File: src/rtl/acc_cpu_pkg.sv
// Shared types for the accumulator CPU: opcodes, FSM states and the
// instruction-width derivation.
package acc_cpu_pkg;

    localparam int OPCODE_W = 3;

    typedef enum logic [2:0] {
        OP_NOP  = 3'b000,
        OP_LOAD = 3'b001,
        OP_ADD  = 3'b010,
        OP_SUB  = 3'b011,
        OP_JMP  = 3'b100,
        OP_JZ   = 3'b101,
        OP_OUT  = 3'b110,
        OP_HALT = 3'b111
    } opcode_e;

    typedef enum logic [1:0] {
        S_IDLE  = 2'b00,
        S_FETCH = 2'b01,
        S_EXEC  = 2'b10,
        S_HALT  = 2'b11
    } state_e;

    function automatic int instr_width(input int data_w);
        return OPCODE_W + data_w;
    endfunction

endpackage

File: src/rtl/acc_cpu_imem.sv
// Program memory: one synchronous write port, one asynchronous read port.
// Deliberately unreset so a loaded program survives reset.
module acc_cpu_imem
    import acc_cpu_pkg::*;
#(
    parameter int DATA_W = 8,
    parameter int ADDR_W = 4
) (
    input  logic                             clk,
    input  logic                             we,
    input  logic [ADDR_W-1:0]                wr_addr,
    input  logic [instr_width(DATA_W)-1:0]   wr_data,
    input  logic [ADDR_W-1:0]                rd_addr,
    output logic [instr_width(DATA_W)-1:0]   rd_data
);

    localparam int INSTR_W = instr_width(DATA_W);
    localparam int DEPTH   = 1 << ADDR_W;

    logic [INSTR_W-1:0] mem [0:DEPTH-1];

    always_ff @(posedge clk) begin
        if (we) begin
            mem[wr_addr] <= wr_data;
        end
    end

    assign rd_data = mem[rd_addr];

endmodule

File: src/rtl/acc_cpu.sv
// Two-cycle-per-instruction accumulator CPU (FETCH/EXEC) with a
// ready/valid OUT port and a loadable program memory.
module acc_cpu
    import acc_cpu_pkg::*;
#(
    parameter int DATA_W = 8,
    parameter int ADDR_W = 4
) (
    input  logic                             clk,
    input  logic                             reset_n,
    input  logic                             start,
    input  logic                             prog_we,
    input  logic [ADDR_W-1:0]                prog_addr,
    input  logic [instr_width(DATA_W)-1:0]   prog_data,
    input  logic                             out_ready,
    output logic [DATA_W-1:0]                out_data,
    output logic                             out_valid,
    output logic [DATA_W-1:0]                acc,
    output logic [ADDR_W-1:0]                pc,
    output logic                             zero,
    output logic                             carry,
    output logic                             busy,
    output logic                             halted
);

    localparam int INSTR_W = instr_width(DATA_W);

    // Reset asserts asynchronously but releases only after two clock edges.
    logic [1:0] rst_sync;
    logic       rst_int_n;

    always_ff @(posedge clk or negedge reset_n) begin
        if (!reset_n) begin
            rst_sync <= 2'b00;
        end else begin
            rst_sync <= {rst_sync[0], 1'b1};
        end
    end

    assign rst_int_n = rst_sync[1];

    state_e              state, state_nxt;
    logic [INSTR_W-1:0]  ir, ir_nxt;
    logic [INSTR_W-1:0]  mem_rd;
    logic [DATA_W-1:0]   acc_nxt, out_hold, out_hold_nxt;
    logic [ADDR_W-1:0]   pc_nxt, pc_inc;
    logic                zero_nxt, carry_nxt;
    logic                mem_we;
    opcode_e             op;
    logic [DATA_W-1:0]   imm;
    logic [DATA_W:0]     sum, diff;

    assign op     = opcode_e'(ir[INSTR_W-1 -: OPCODE_W]);
    assign imm    = ir[DATA_W-1:0];
    assign sum    = {1'b0, acc} + {1'b0, imm};
    assign diff   = {1'b0, acc} - {1'b0, imm};
    assign pc_inc = pc + 1'b1;
    assign mem_we = prog_we && (state == S_IDLE || state == S_HALT);

    acc_cpu_imem #(
        .DATA_W (DATA_W),
        .ADDR_W (ADDR_W)
    ) u_imem (
        .clk     (clk),
        .we      (mem_we),
        .wr_addr (prog_addr),
        .wr_data (prog_data),
        .rd_addr (pc),
        .rd_data (mem_rd)
    );

    always_ff @(posedge clk or negedge rst_int_n) begin
        if (!rst_int_n) begin
            state    <= S_IDLE;
            ir       <= '0;
            acc      <= '0;
            pc       <= '0;
            zero     <= 1'b0;
            carry    <= 1'b0;
            out_hold <= '0;
        end else begin
            state    <= state_nxt;
            ir       <= ir_nxt;
            acc      <= acc_nxt;
            pc       <= pc_nxt;
            zero     <= zero_nxt;
            carry    <= carry_nxt;
            out_hold <= out_hold_nxt;
        end
    end

    always_comb begin
        state_nxt    = state;
        ir_nxt       = ir;
        acc_nxt      = acc;
        pc_nxt       = pc;
        zero_nxt     = zero;
        carry_nxt    = carry;
        out_hold_nxt = out_hold;
        case (state)
            S_IDLE, S_HALT: begin
                if (start) begin
                    state_nxt = S_FETCH;
                    pc_nxt    = '0;
                    acc_nxt   = '0;
                    zero_nxt  = 1'b0;
                    carry_nxt = 1'b0;
                end
            end
            S_FETCH: begin
                ir_nxt    = mem_rd;
                state_nxt = S_EXEC;
            end
            S_EXEC: begin
                state_nxt = S_FETCH;
                pc_nxt    = pc_inc;
                case (op)
                    OP_LOAD: begin
                        acc_nxt  = imm;
                        zero_nxt = (imm == '0);
                    end
                    OP_ADD: begin
                        acc_nxt   = sum[DATA_W-1:0];
                        zero_nxt  = (sum[DATA_W-1:0] == '0);
                        carry_nxt = sum[DATA_W];
                    end
                    OP_SUB: begin
                        // The extra top bit of the widened difference is the borrow.
                        acc_nxt   = diff[DATA_W-1:0];
                        zero_nxt  = (diff[DATA_W-1:0] == '0);
                        carry_nxt = diff[DATA_W];
                    end
                    OP_JMP: begin
                        pc_nxt = imm[ADDR_W-1:0];
                    end
                    OP_JZ: begin
                        if (zero) begin
                            pc_nxt = imm[ADDR_W-1:0];
                        end
                    end
                    OP_OUT: begin
                        if (out_ready) begin
                            out_hold_nxt = acc;
                        end else begin
                            state_nxt = S_EXEC;
                            pc_nxt    = pc;
                        end
                    end
                    OP_HALT: begin
                        state_nxt = S_HALT;
                        pc_nxt    = pc;
                    end
                    default: begin
                    end
                endcase
            end
            default: begin
                state_nxt = S_IDLE;
            end
        endcase
    end

    assign busy      = (state == S_FETCH) || (state == S_EXEC);
    assign halted    = (state == S_HALT);
    assign out_valid = (state == S_EXEC) && (op == OP_OUT);
    assign out_data  = out_valid ? acc : out_hold;

endmodule

File: config.mk
export PLATFORM = asap7
export DESIGN_NAME = acc_cpu
export DESIGN_NICKNAME = d
export VERILOG_FILES = /design/src/rtl/acc_cpu_pkg.sv /design/src/rtl/acc_cpu_imem.sv /design/src/rtl/acc_cpu.sv
export SDC_FILE = /design/constraint.sdc
export NUM_CORES = 1
export LEC_CHECK = 0
export ABC_AREA = 1
export BUFFER_PORTS_ARGS = -buffer_cell BUFx4_ASAP7_75t_R
export CAP_MARGIN = 20
export CELL_PAD_IN_SITES_DETAIL_PLACEMENT = 0
export CELL_PAD_IN_SITES_GLOBAL_PLACEMENT = 2
export CORE_ASPECT_RATIO = 1.2
export CORE_MARGIN = 0.75
export CORE_UTILIZATION = 40
export CORNER = TC
export DETAILED_ROUTE_END_ITERATION = 12
export GPL_ROUTABILITY_DRIVEN = 0
export PLACE_DENSITY_LB_ADDON = 0.1
export SLEW_MARGIN = 20
export SYNTH_ARGS = -nofsm -noshare
export SYNTH_HDL_FRONTEND = slang
export SYNTH_SLANG_ARGS = --single-unit
export TNS_END_PERCENT = 1
File: constraint.sdc
# times in ps, capacitances in fF
create_clock -name clk -period 1315 [get_ports clk]
set_input_delay 65.75 -clock clk [delete_from_list [all_inputs] [get_ports clk]]
set_output_delay 65.75 -clock clk [all_outputs]
set_load 1 [all_outputs]
==> impl_metrics.toml, run 1 <==
[final_layout]
regArea_um2 = 65.3
layout-drive-gt1-share = 0.188
fillers = 1970
multi_input_area_um2 = 82.5
layout_commonest_cell = "AO21x1"
nNetsFinal = 1223
areaGrowthSynthToFinish_pct = 5.01
final_cell_mix = "AO21x1, NOR2x1, DFFHQNx1"
num_antenna_cells = 0
instances_no_fill = 1365

[setup_path]
cp-start-kind = "flop"
critPathSlowestCell = "DFFASRHQNx1"
cpLargestDelayFamily = "adder cells"
critPathRequiredTime_ps = 1378
critPathKind = "reg2reg"
crit_fanout = 5
slowest_delay_ps = 80
timing.critical_path.mode_cell = "NAND2x1"
reg2reg_to = "zero"
arrival_ps = 557
r2r_setup_slack_ps = 821
r2r-start = "ir[0]"
endpoint_kind = "flop"
crit_chain = "INVx1 -> NAND2x1 -> INVx1 -> FAx1 -> MAJx2 -> AOI21x1 -> OR3x1 -> OA211x2 -> FAx1 -> NOR2x1 -> NAND2x1 -> NOR3x1 -> NAND3x1 -> OAI21x1 -> OAI21x1 -> NAND2x1"
r2r_cells = 16
crit_buf_inv = 2

[route]
drtIter0Drc = 232
drc = 0
viasPerCell = 7.40
wl_um = 3660
vias = 10100
firstDrtPassIters = 4
postRouteAntennaNets = 0
wire_per_inst_um = 2.68

[synthesis]
synth.cell_area_um2 = 159
synth_top_area_cell = "DFFHQNx1"
postSynthAreaPerCell_um2 = 0.135
syn_inst = 1180
synth_area_leaders = "DFFHQNx1, AO21x1, NOR2x1"
ys_warn_count = 1
ys_types = 40
netlist.area_leader.share = 0.322
synth-seq-cells = 213
yosysSeqAreaShare = 0.410

[cts]
clk_latency_ps = 84
clockBufferDepth = 3
clock_sinks = 213
clkSlewWorstSetupHoldPaths_ps = 16
root_buffer = "BUFx8"
cts_tree = "built"
cts_buffers = 14
cts-resized-gates = 0
h-tree-depth = 1

[pwr]
vdd_drop_max_v = 0.00142
power_leakage_nw = 127
power_per_cell_area_nw_per_um2 = 6860

[outcome]
status = "finished, final reports clean"

[sta]
setup_tns_ps = 0
fin_worst_skew_ps = 8.38
min_period_ps = 494
drv_slew = 0
rsz0062_at_grt = "false"
maxSlewHeadroom = 0.324
tightestPinTransition_ps = 216
min_period_over_period = 0.376
setup_violations = 0
finalHoldViolations = 0
fmax_ghz = 2.02

[floorplanning]
io_pins = 45
initial_core_util = 0.406
die_w_um = 19.7
coreArea_um2 = 393
dieArea_um2 = 461
fp.dieH_um = 23.4
rows = 80

[min_path]
min_path_type = "in2async"

[grt]
grt_max_degree = 69
grt_pass1_vias = 9104
grt_usage = 0.0961
overflow = 0
grt_pass1_wl_um = 5460

[placed_design]
dp.final_hpwl_um = 2410
place_inst = 1341
placement.io_buffers = 44

[job]
maxCapViolCount = 0
==> registers in the layout, summed over array words and instances, names as in the netlist <==
register and count:
ir 11, rst_sync 2, pc 4, zero 1
carry 1, state 2, u_imem.mem 176, acc 8
out_hold 8
==> kinds of logic after synthesis <==
kind of cell             synth area share
AO/OA/AOI/OAI                       0.278
XOR/XNOR                           0.0191
adder cells (fa/ha/maj)           0.00759
buffers and inverters              0.0723
flip-flops                          0.410
other                            0.000274
AND/OR/NAND/NOR                     0.213
==> what timing repair did <==
action	CTS	global route
hold buffers	2	0
setup buffers	0	0
setup endpoints to repair	0	0
hold endpoints to repair	2	0
==> power breakdown <==
group | switching, mW | internal [mW]
Combinational | 0.256 | 0.290
Clock | 0.0701 | 0.0836
Sequential | 0.0830 | 0.365
==> how the worst max path moves through the flow <==
stage,start,endpoint,depth (start not counted),slack (ps)
3_5_place_dp,ir[0],zero,16,821
2_1_floorplan,ir[0],zero,16,852
6_report,ir[0],zero,16,821
5_1_grt,pc[0],ir[8],8,797
3_3_place_gp,ir[0],zero,16,824
4_1_cts,pc[0],ir[8],8,815
==> routing by layer <==
layer,up-vias,track usage,wire (µm)
M7,-,0,0
M6,0,0,0
M5,0,0.0128,42
M4,41,0.0139,168
M3,331,0.205,1830
M2,5768,0.234,1620
M1,3965,-,-
==> tightest hold or removal path, cell delays in order <==
cell and delay, ps:
BUFx2 13, BUFx4 21, BUFx2 19
==> metrics by stage <==
step | area, µm² | util | total power, mW | hold WS (ps) | worst slack (ps)
after global routing | 167 | 0.426 | 1.19 | 3.48 | 797
after CTS | 167 | 0.426 | 1.15 | 4.86 | 815
final | 167 | 0.426 | 1.15 | 7.93 | 821
after detailed placement | 162 | 0.412 | 1.00 | 47.4 | 821
after floorplan | 161 | - | 0.924 | 44.6 | 852
after global placement | 162 | 0.411 | 1.00 | 47.3 | 824
==> area by class of cell <==
class | count | area share
flip-flops and latches | 213 | 0.390
well taps | 160 | 0.0279
inverters | 52 | 0.0144
repair buffers | 53 | 0.0324
tie cells | 38 | 0.00993
multi-input cells | 827 | 0.493
clock inverters | 4 | 0.00165
clock buffers | 18 | 0.0307
==> cells in the mapped netlist (all sizes together) <==
cell type	instances
AND2	18
AND3	20
AND4	1
AND5	1
AO21	316
AO22	2
AO221	22
AO31	8
AO32	1
AOI21	16
AOI211	1
AOI22	2
BUF	87
DFFASRHQN	37
DFFHQN	176
FA	4
INV	52
MAJ	3
NAND2	60
NAND3	3
NOR2	232
NOR3	1
OA21	55
OA211	3
OAI21	13
OAI22	8
OR3	16
OR4	2
TIEHI	1
XNOR2	3
XOR2	16
No activity file was read; power rests on OpenSTA's default activity.
==> run 2, diff against run 1 <==
--- a/config.mk
+++ b/config.mk
@@ -12,7 +12,7 @@
 export CELL_PAD_IN_SITES_GLOBAL_PLACEMENT = 2
 export CORE_ASPECT_RATIO = 1.2
 export CORE_MARGIN = 0.75
-export CORE_UTILIZATION = 40
+export CORE_UTILIZATION = 38
 export CORNER = TC
 export DETAILED_ROUTE_END_ITERATION = 12
 export GPL_ROUTABILITY_DRIVEN = 0
==> constraint.sdc (replaced) <==
# times in ps, capacitances in fF
create_clock -name clk -period 445 [get_ports clk]
set_input_delay 22.25 -clock clk [delete_from_list [all_inputs] [get_ports clk]]
set_output_delay 22.25 -clock clk [all_outputs]
set_load 1 [all_outputs]
==> impl_metrics.toml, run 2 (synthesized netlist as in run 1, its figures left out) <==
[route]
vias = 10400
viasPerCell = 7.34
drtIter0Drc = 185
firstDrtPassIters = 4
wire_per_inst_um = 2.58
drc = 0
postRouteAntennaNets = 0
wl_um = 3640

[sta]
finalHoldViolations = 0
tightestPinTransition_ps = 184
fin_hold_ws_ps = 2.81
min_period_ps = 438
fmax_ghz = 2.28
rsz0062_at_grt = "true"
min_period_over_period = 0.985
maxSlewHeadroom = 0.426
setup_ws_ps = 6.55
setup_violations = 0
drv_slew = 0
fin_worst_skew_ps = 7.18

[job]
maxCapViolCount = 0

[floorplanning]
dieArea_um2 = 483
io_pins = 45
coreArea_um2 = 414
fp.dieH_um = 23.9
die_w_um = 20.2
rows = 82
initial_core_util = 0.385

[cts]
clock_sinks = 213
clkSlewWorstSetupHoldPaths_ps = 17
h-tree-depth = 1
cts_tree = "built"
cts_buffers = 14
clk_latency_ps = 83
root_buffer = "BUFx8"
clockBufferDepth = 3

[final_layout]
fillers = 2117
layout_commonest_cell = "AO21x1"
final_cell_mix = "AO21x1, NOR2x1, DFFHQNx1"
multi_input_area_um2 = 82.6
nNetsFinal = 1262
largest_reg_flops = 176
num_antenna_cells = 0
top_regs = "u_imem.mem (176), ir (11)"
regArea_um2 = 65.3
layout-drive-gt1-share = 0.217
areaGrowthSynthToFinish_pct = 7.58
instances_no_fill = 1410
top_register = "u_imem.mem"

[setup_path]
arrival_ps = 498
critPathKind = "reg2reg"
cp-start-kind = "flop"
critPathRequiredTime_ps = 504
crit_fanout = 3
endpoint_kind = "flop"

[placed_design]
placement.io_buffers = 44
pre_cts_ws_ps = 2.05
place_inst = 1363
dp.final_hpwl_um = 2380

[grt]
overflow = 0
grt_max_degree = 72
grt_pass1_wl_um = 5470
grt_pass1_vias = 9283
grt_usage = 0.0916

[pwr]
fin_total_pwr_mw = 3.47
power_leakage_nw = 133
vdd_drop_max_v = 0.00553
power_per_cell_area_nw_per_um2 = 20200

[outcome]
status = "finished, final reports clean"

[min_path]
min_path_type = "in2reg"
==> run 2: routing by layer <==
| metal | GRT usage | wire length [µm] |
|---|---|---|
| M2 | 0.225 | 1610 |
| M3 | 0.194 | 1830 |
| M4 | 0.0105 | 160 |
| M5 | 0.0136 | 47 |
| M6 | 0 | 1 |
| M7 | 0 | 0 |
==> run 2: critical path, stage by stage, from the launching register on <==
cell         delay [ps]
DFFASRHQNx1          64
INVx2                17
NAND2x2              17
INVx2                11
FAx1                 34
MAJx2                34
AOI21x1              13
OR3x1                29
OA211x2              38
FAx1                 41
BUFx3                27
NOR2x1               11
NAND2x1              12
NOR3x1               15
NAND3x1              13
OAI21x1              14
OAI21x1              11
NAND2x1              14
==> run 2: worst paths after layout <==
path | endpoint | cells past startpoint | slack, ps | start
worst min register to register | rst_sync[1] | 1 | 46 | rst_sync[0]
worst max-delay path | zero | 17 | 7 | ir[0]
min in group asynchronous | rst_sync[1] | 6 | 13 | reset_n
worst min-delay path | u_imem.mem[4][7] | 3 | 3 | prog_data[7]
max in group asynchronous | pc[3] | 2 | 326 | rst_sync[1]
worst max register to register | zero | 17 | 7 | ir[0]
==> run 2: power by group <==
| group | switching, mW | total, mW | internal (mW) |
|---|---|---|---|
| logic | 0.786 | 1.68 | 0.898 |
| clock network | 0.211 | 0.495 | 0.283 |
| registers | 0.213 | 1.29 | 1.08 |
| total | 1.21 | 3.47 | 2.26 |
==> run 2: metrics by stage <==
step,utilization,cell area (µm²),TNS [ps]
floorplan,-,161,-6.78
finish,0.415,172,0
CTS,0.414,171,0
global placement,0.395,164,0
global route,0.415,172,-5.23
detailed placement,0.395,164,0
==> run 2: repair_timing <==
item / CTS / global route
endpoints found under the setup margin: 1 / 2
resized for setup: 0 / 2
hold buffers: 20 / 0
pin swaps: 0 / 3
setup buffers: 1 / 2
endpoints found under the hold margin: 189 / 0
cloned: 0 / 0
==> run 2: area by class of cell <==
class | count | share of cell area
well taps | 164 | 0.0279
repair buffers | 92 | 0.0500
multi-input cells | 827 | 0.481
tie cells | 38 | 0.00969
clock inverters | 3 | 0.00153
flip-flops and latches | 213 | 0.381
inverters | 52 | 0.0142
clock buffers | 21 | 0.0343
==> run 3, diff against run 2 <==
--- a/config.mk
+++ b/config.mk
@@ -6,6 +6,7 @@
 export NUM_CORES = 1
 export LEC_CHECK = 0
 export ABC_AREA = 1
+export ABC_CLOCK_PERIOD_IN_PS = 445
 export BUFFER_PORTS_ARGS = -buffer_cell BUFx4_ASAP7_75t_R
 export CAP_MARGIN = 20
 export CELL_PAD_IN_SITES_DETAIL_PLACEMENT = 0
@@ -17,7 +18,7 @@
 export DETAILED_ROUTE_END_ITERATION = 12
 export GPL_ROUTABILITY_DRIVEN = 0
 export PLACE_DENSITY_LB_ADDON = 0.1
-export SLEW_MARGIN = 20
+export SETUP_SLACK_MARGIN = 30.0
 export SYNTH_ARGS = -nofsm -noshare
 export SYNTH_HDL_FRONTEND = slang
 export SYNTH_SLANG_ARGS = --single-unit
==> impl_metrics.toml, run 3 (synthesized netlist as in run 1, its figures left out) <==
[floorplanning]
coreArea_um2 = 414
rows = 82
die_w_um = 20.2
fp.dieH_um = 23.9
io_pins = 45
dieArea_um2 = 483
initial_core_util = 0.385

[setup_path]
crit_fanout = 2
arrival_ps = 489
cp-start-kind = "flop"
critPathKind = "reg2reg"
critPathRequiredTime_ps = 504
endpoint_kind = "flop"

[final_layout]
final_util = 0.415
layout-drive-gt1-share = 0.219
final_cell_mix = "AO21x1, NOR2x1, DFFHQNx1"
areaGrowthSynthToFinish_pct = 7.80
nNetsFinal = 1266
num_antenna_cells = 0
largest_reg_flops = 176
top_register = "u_imem.mem"
instances_no_fill = 1414
layout_commonest_cell = "AO21x1"
top_regs = "u_imem.mem (176), ir (11)"

[sta]
maxSlewHeadroom = 0.440
rsz0062_at_grt = "true"
setup_violations = 0
fin_worst_skew_ps = 7.02
setup_ws_ps = 15.2
finalHoldViolations = 0
drv_slew = 0
tightestPinTransition_ps = 179
min_period_over_period = 0.966
min_period_ps = 430
fmax_ghz = 2.33

[placed_design]
dp.final_hpwl_um = 2380
place_inst = 1363
pre_cts_ws_ps = 2.05
placement.io_buffers = 44

[route]
firstDrtPassIters = 4
drc = 0
postRouteAntennaNets = 0
drtIter0Drc = 184
wire_per_inst_um = 2.57
viasPerCell = 7.33
wl_um = 3640
vias = 10400

[cts]
clock_sinks = 213
h-tree-depth = 1
cts_buffers = 14
clk_latency_ps = 83
clockBufferDepth = 3
root_buffer = "BUFx8"
cts_tree = "built"
clkSlewWorstSetupHoldPaths_ps = 16

[outcome]
status = "finished, final reports clean"

[pwr]
power_leakage_nw = 133
switching_share = 0.348
power_switching_mw = 1.21
internal_power_mw = 2.27
pwr-share-comb = 0.487
power_per_cell_area_nw_per_um2 = 20300
pwr-share-clk = 0.142
vdd_drop_max_v = 0.00553
fin_total_pwr_mw = 3.49
p_seq_frac = 0.371

[grt]
grt_pass1_wl_um = 5480
overflow = 0
grt_pass1_vias = 9310
grt_max_degree = 72
grt_usage = 0.0917

[job]
maxCapViolCount = 0

[min_path]
min_path_type = "in2reg"
## run 3: cell types whose count changed in the layout (fill, tap and decap cells not counted), sizes merged
cell	previous run	this run
BUF	113	117
## run 3: final cells by class
type                            count  area, µm²
Clock buffer                       21       5.89
Clock inverter                      3      0.262
Fill cell                        2119        242
Inverter                           52       2.43
Multi-Input combinational cell    827       82.6
Sequential cell                   213       65.3
Tap cell                          164       4.78
Tie cell                           38       1.66
Timing Repair Buffer               96       8.92
## run 3: path summary, 6_finish.rpt
path | cells after the start | slack, ps | start | to
worst min register to register | 1 | 46 | rst_sync[0] | rst_sync[1]
min in group asynchronous | 6 | 13 | reset_n | rst_sync[1]
worst max-delay path | 17 | 15 | ir[0] | zero
worst max register to register | 17 | 15 | ir[0] | zero
worst min-delay path | 3 | 3 | prog_data[7] | u_imem.mem[4][7]
max in group asynchronous | 2 | 327 | rst_sync[1] | pc[3]
## run 3: metrics by stage
stage	hold WS, ps	TNS (ps)	cell area, µm²
finish	3.02	0	172
global route	0.949	0	172
CTS	1.30	0	172
detailed placement	19.8	0	164
global placement	19.8	0	164
floorplan	1.09	-6.78	161
## run 3: worst max-delay path, cell delays in order, from the launching register on
cell         delay, ps
DFFASRHQNx1         64
INVx2               15
NAND2x2             14
INVx2               11
FAx1                27
MAJx2               34
AOI21x1             12
OR3x1               28
OA211x2             38
FAx1                41
BUFx3               28
NOR2x1              11
NAND2x1             13
NOR3x1              15
NAND3x1             13
OAI21x1             14
OAI21x1             11
NAND2x1             16
## run 3: what timing repair did
| action | in CTS | in global routing |
|---|---|---|
| setup endpoints to repair | 3 | 11 |
| hold buffers | 20 | 0 |
| setup buffers | 3 | 4 |
| gates resized for setup | 2 | 0 |
| hold endpoints to repair | 189 | 0 |
| pin swaps | 3 | 3 |
## run 3: layer usage
| metal | global-route usage | vias up | wire, µm |
|---|---|---|---|
| M5 | 0.0136 | 0 | 49 |
| M4 | 0.0105 | 44 | 159 |
| M3 | 0.194 | 332 | 1820 |
| M2 | 0.225 | 5940 | 1610 |
| M1 | - | 4054 | - |
| M6 | 0 | 0 | 0 |
| M7 | 0 | - | 0 |
## run 3: power groups by stage
| stage | clock (mW) | sequential [mW] | combinational, mW |
|---|---|---|---|
| after floorplan | 0 | 1.29 | 1.44 |
| after global placement | 0 | 1.31 | 1.67 |
| after detailed placement | 0 | 1.31 | 1.67 |
| after CTS | 0.503 | 1.29 | 1.69 |
| after global routing | 0.520 | 1.31 | 1.79 |
| final | 0.495 | 1.29 | 1.70 |
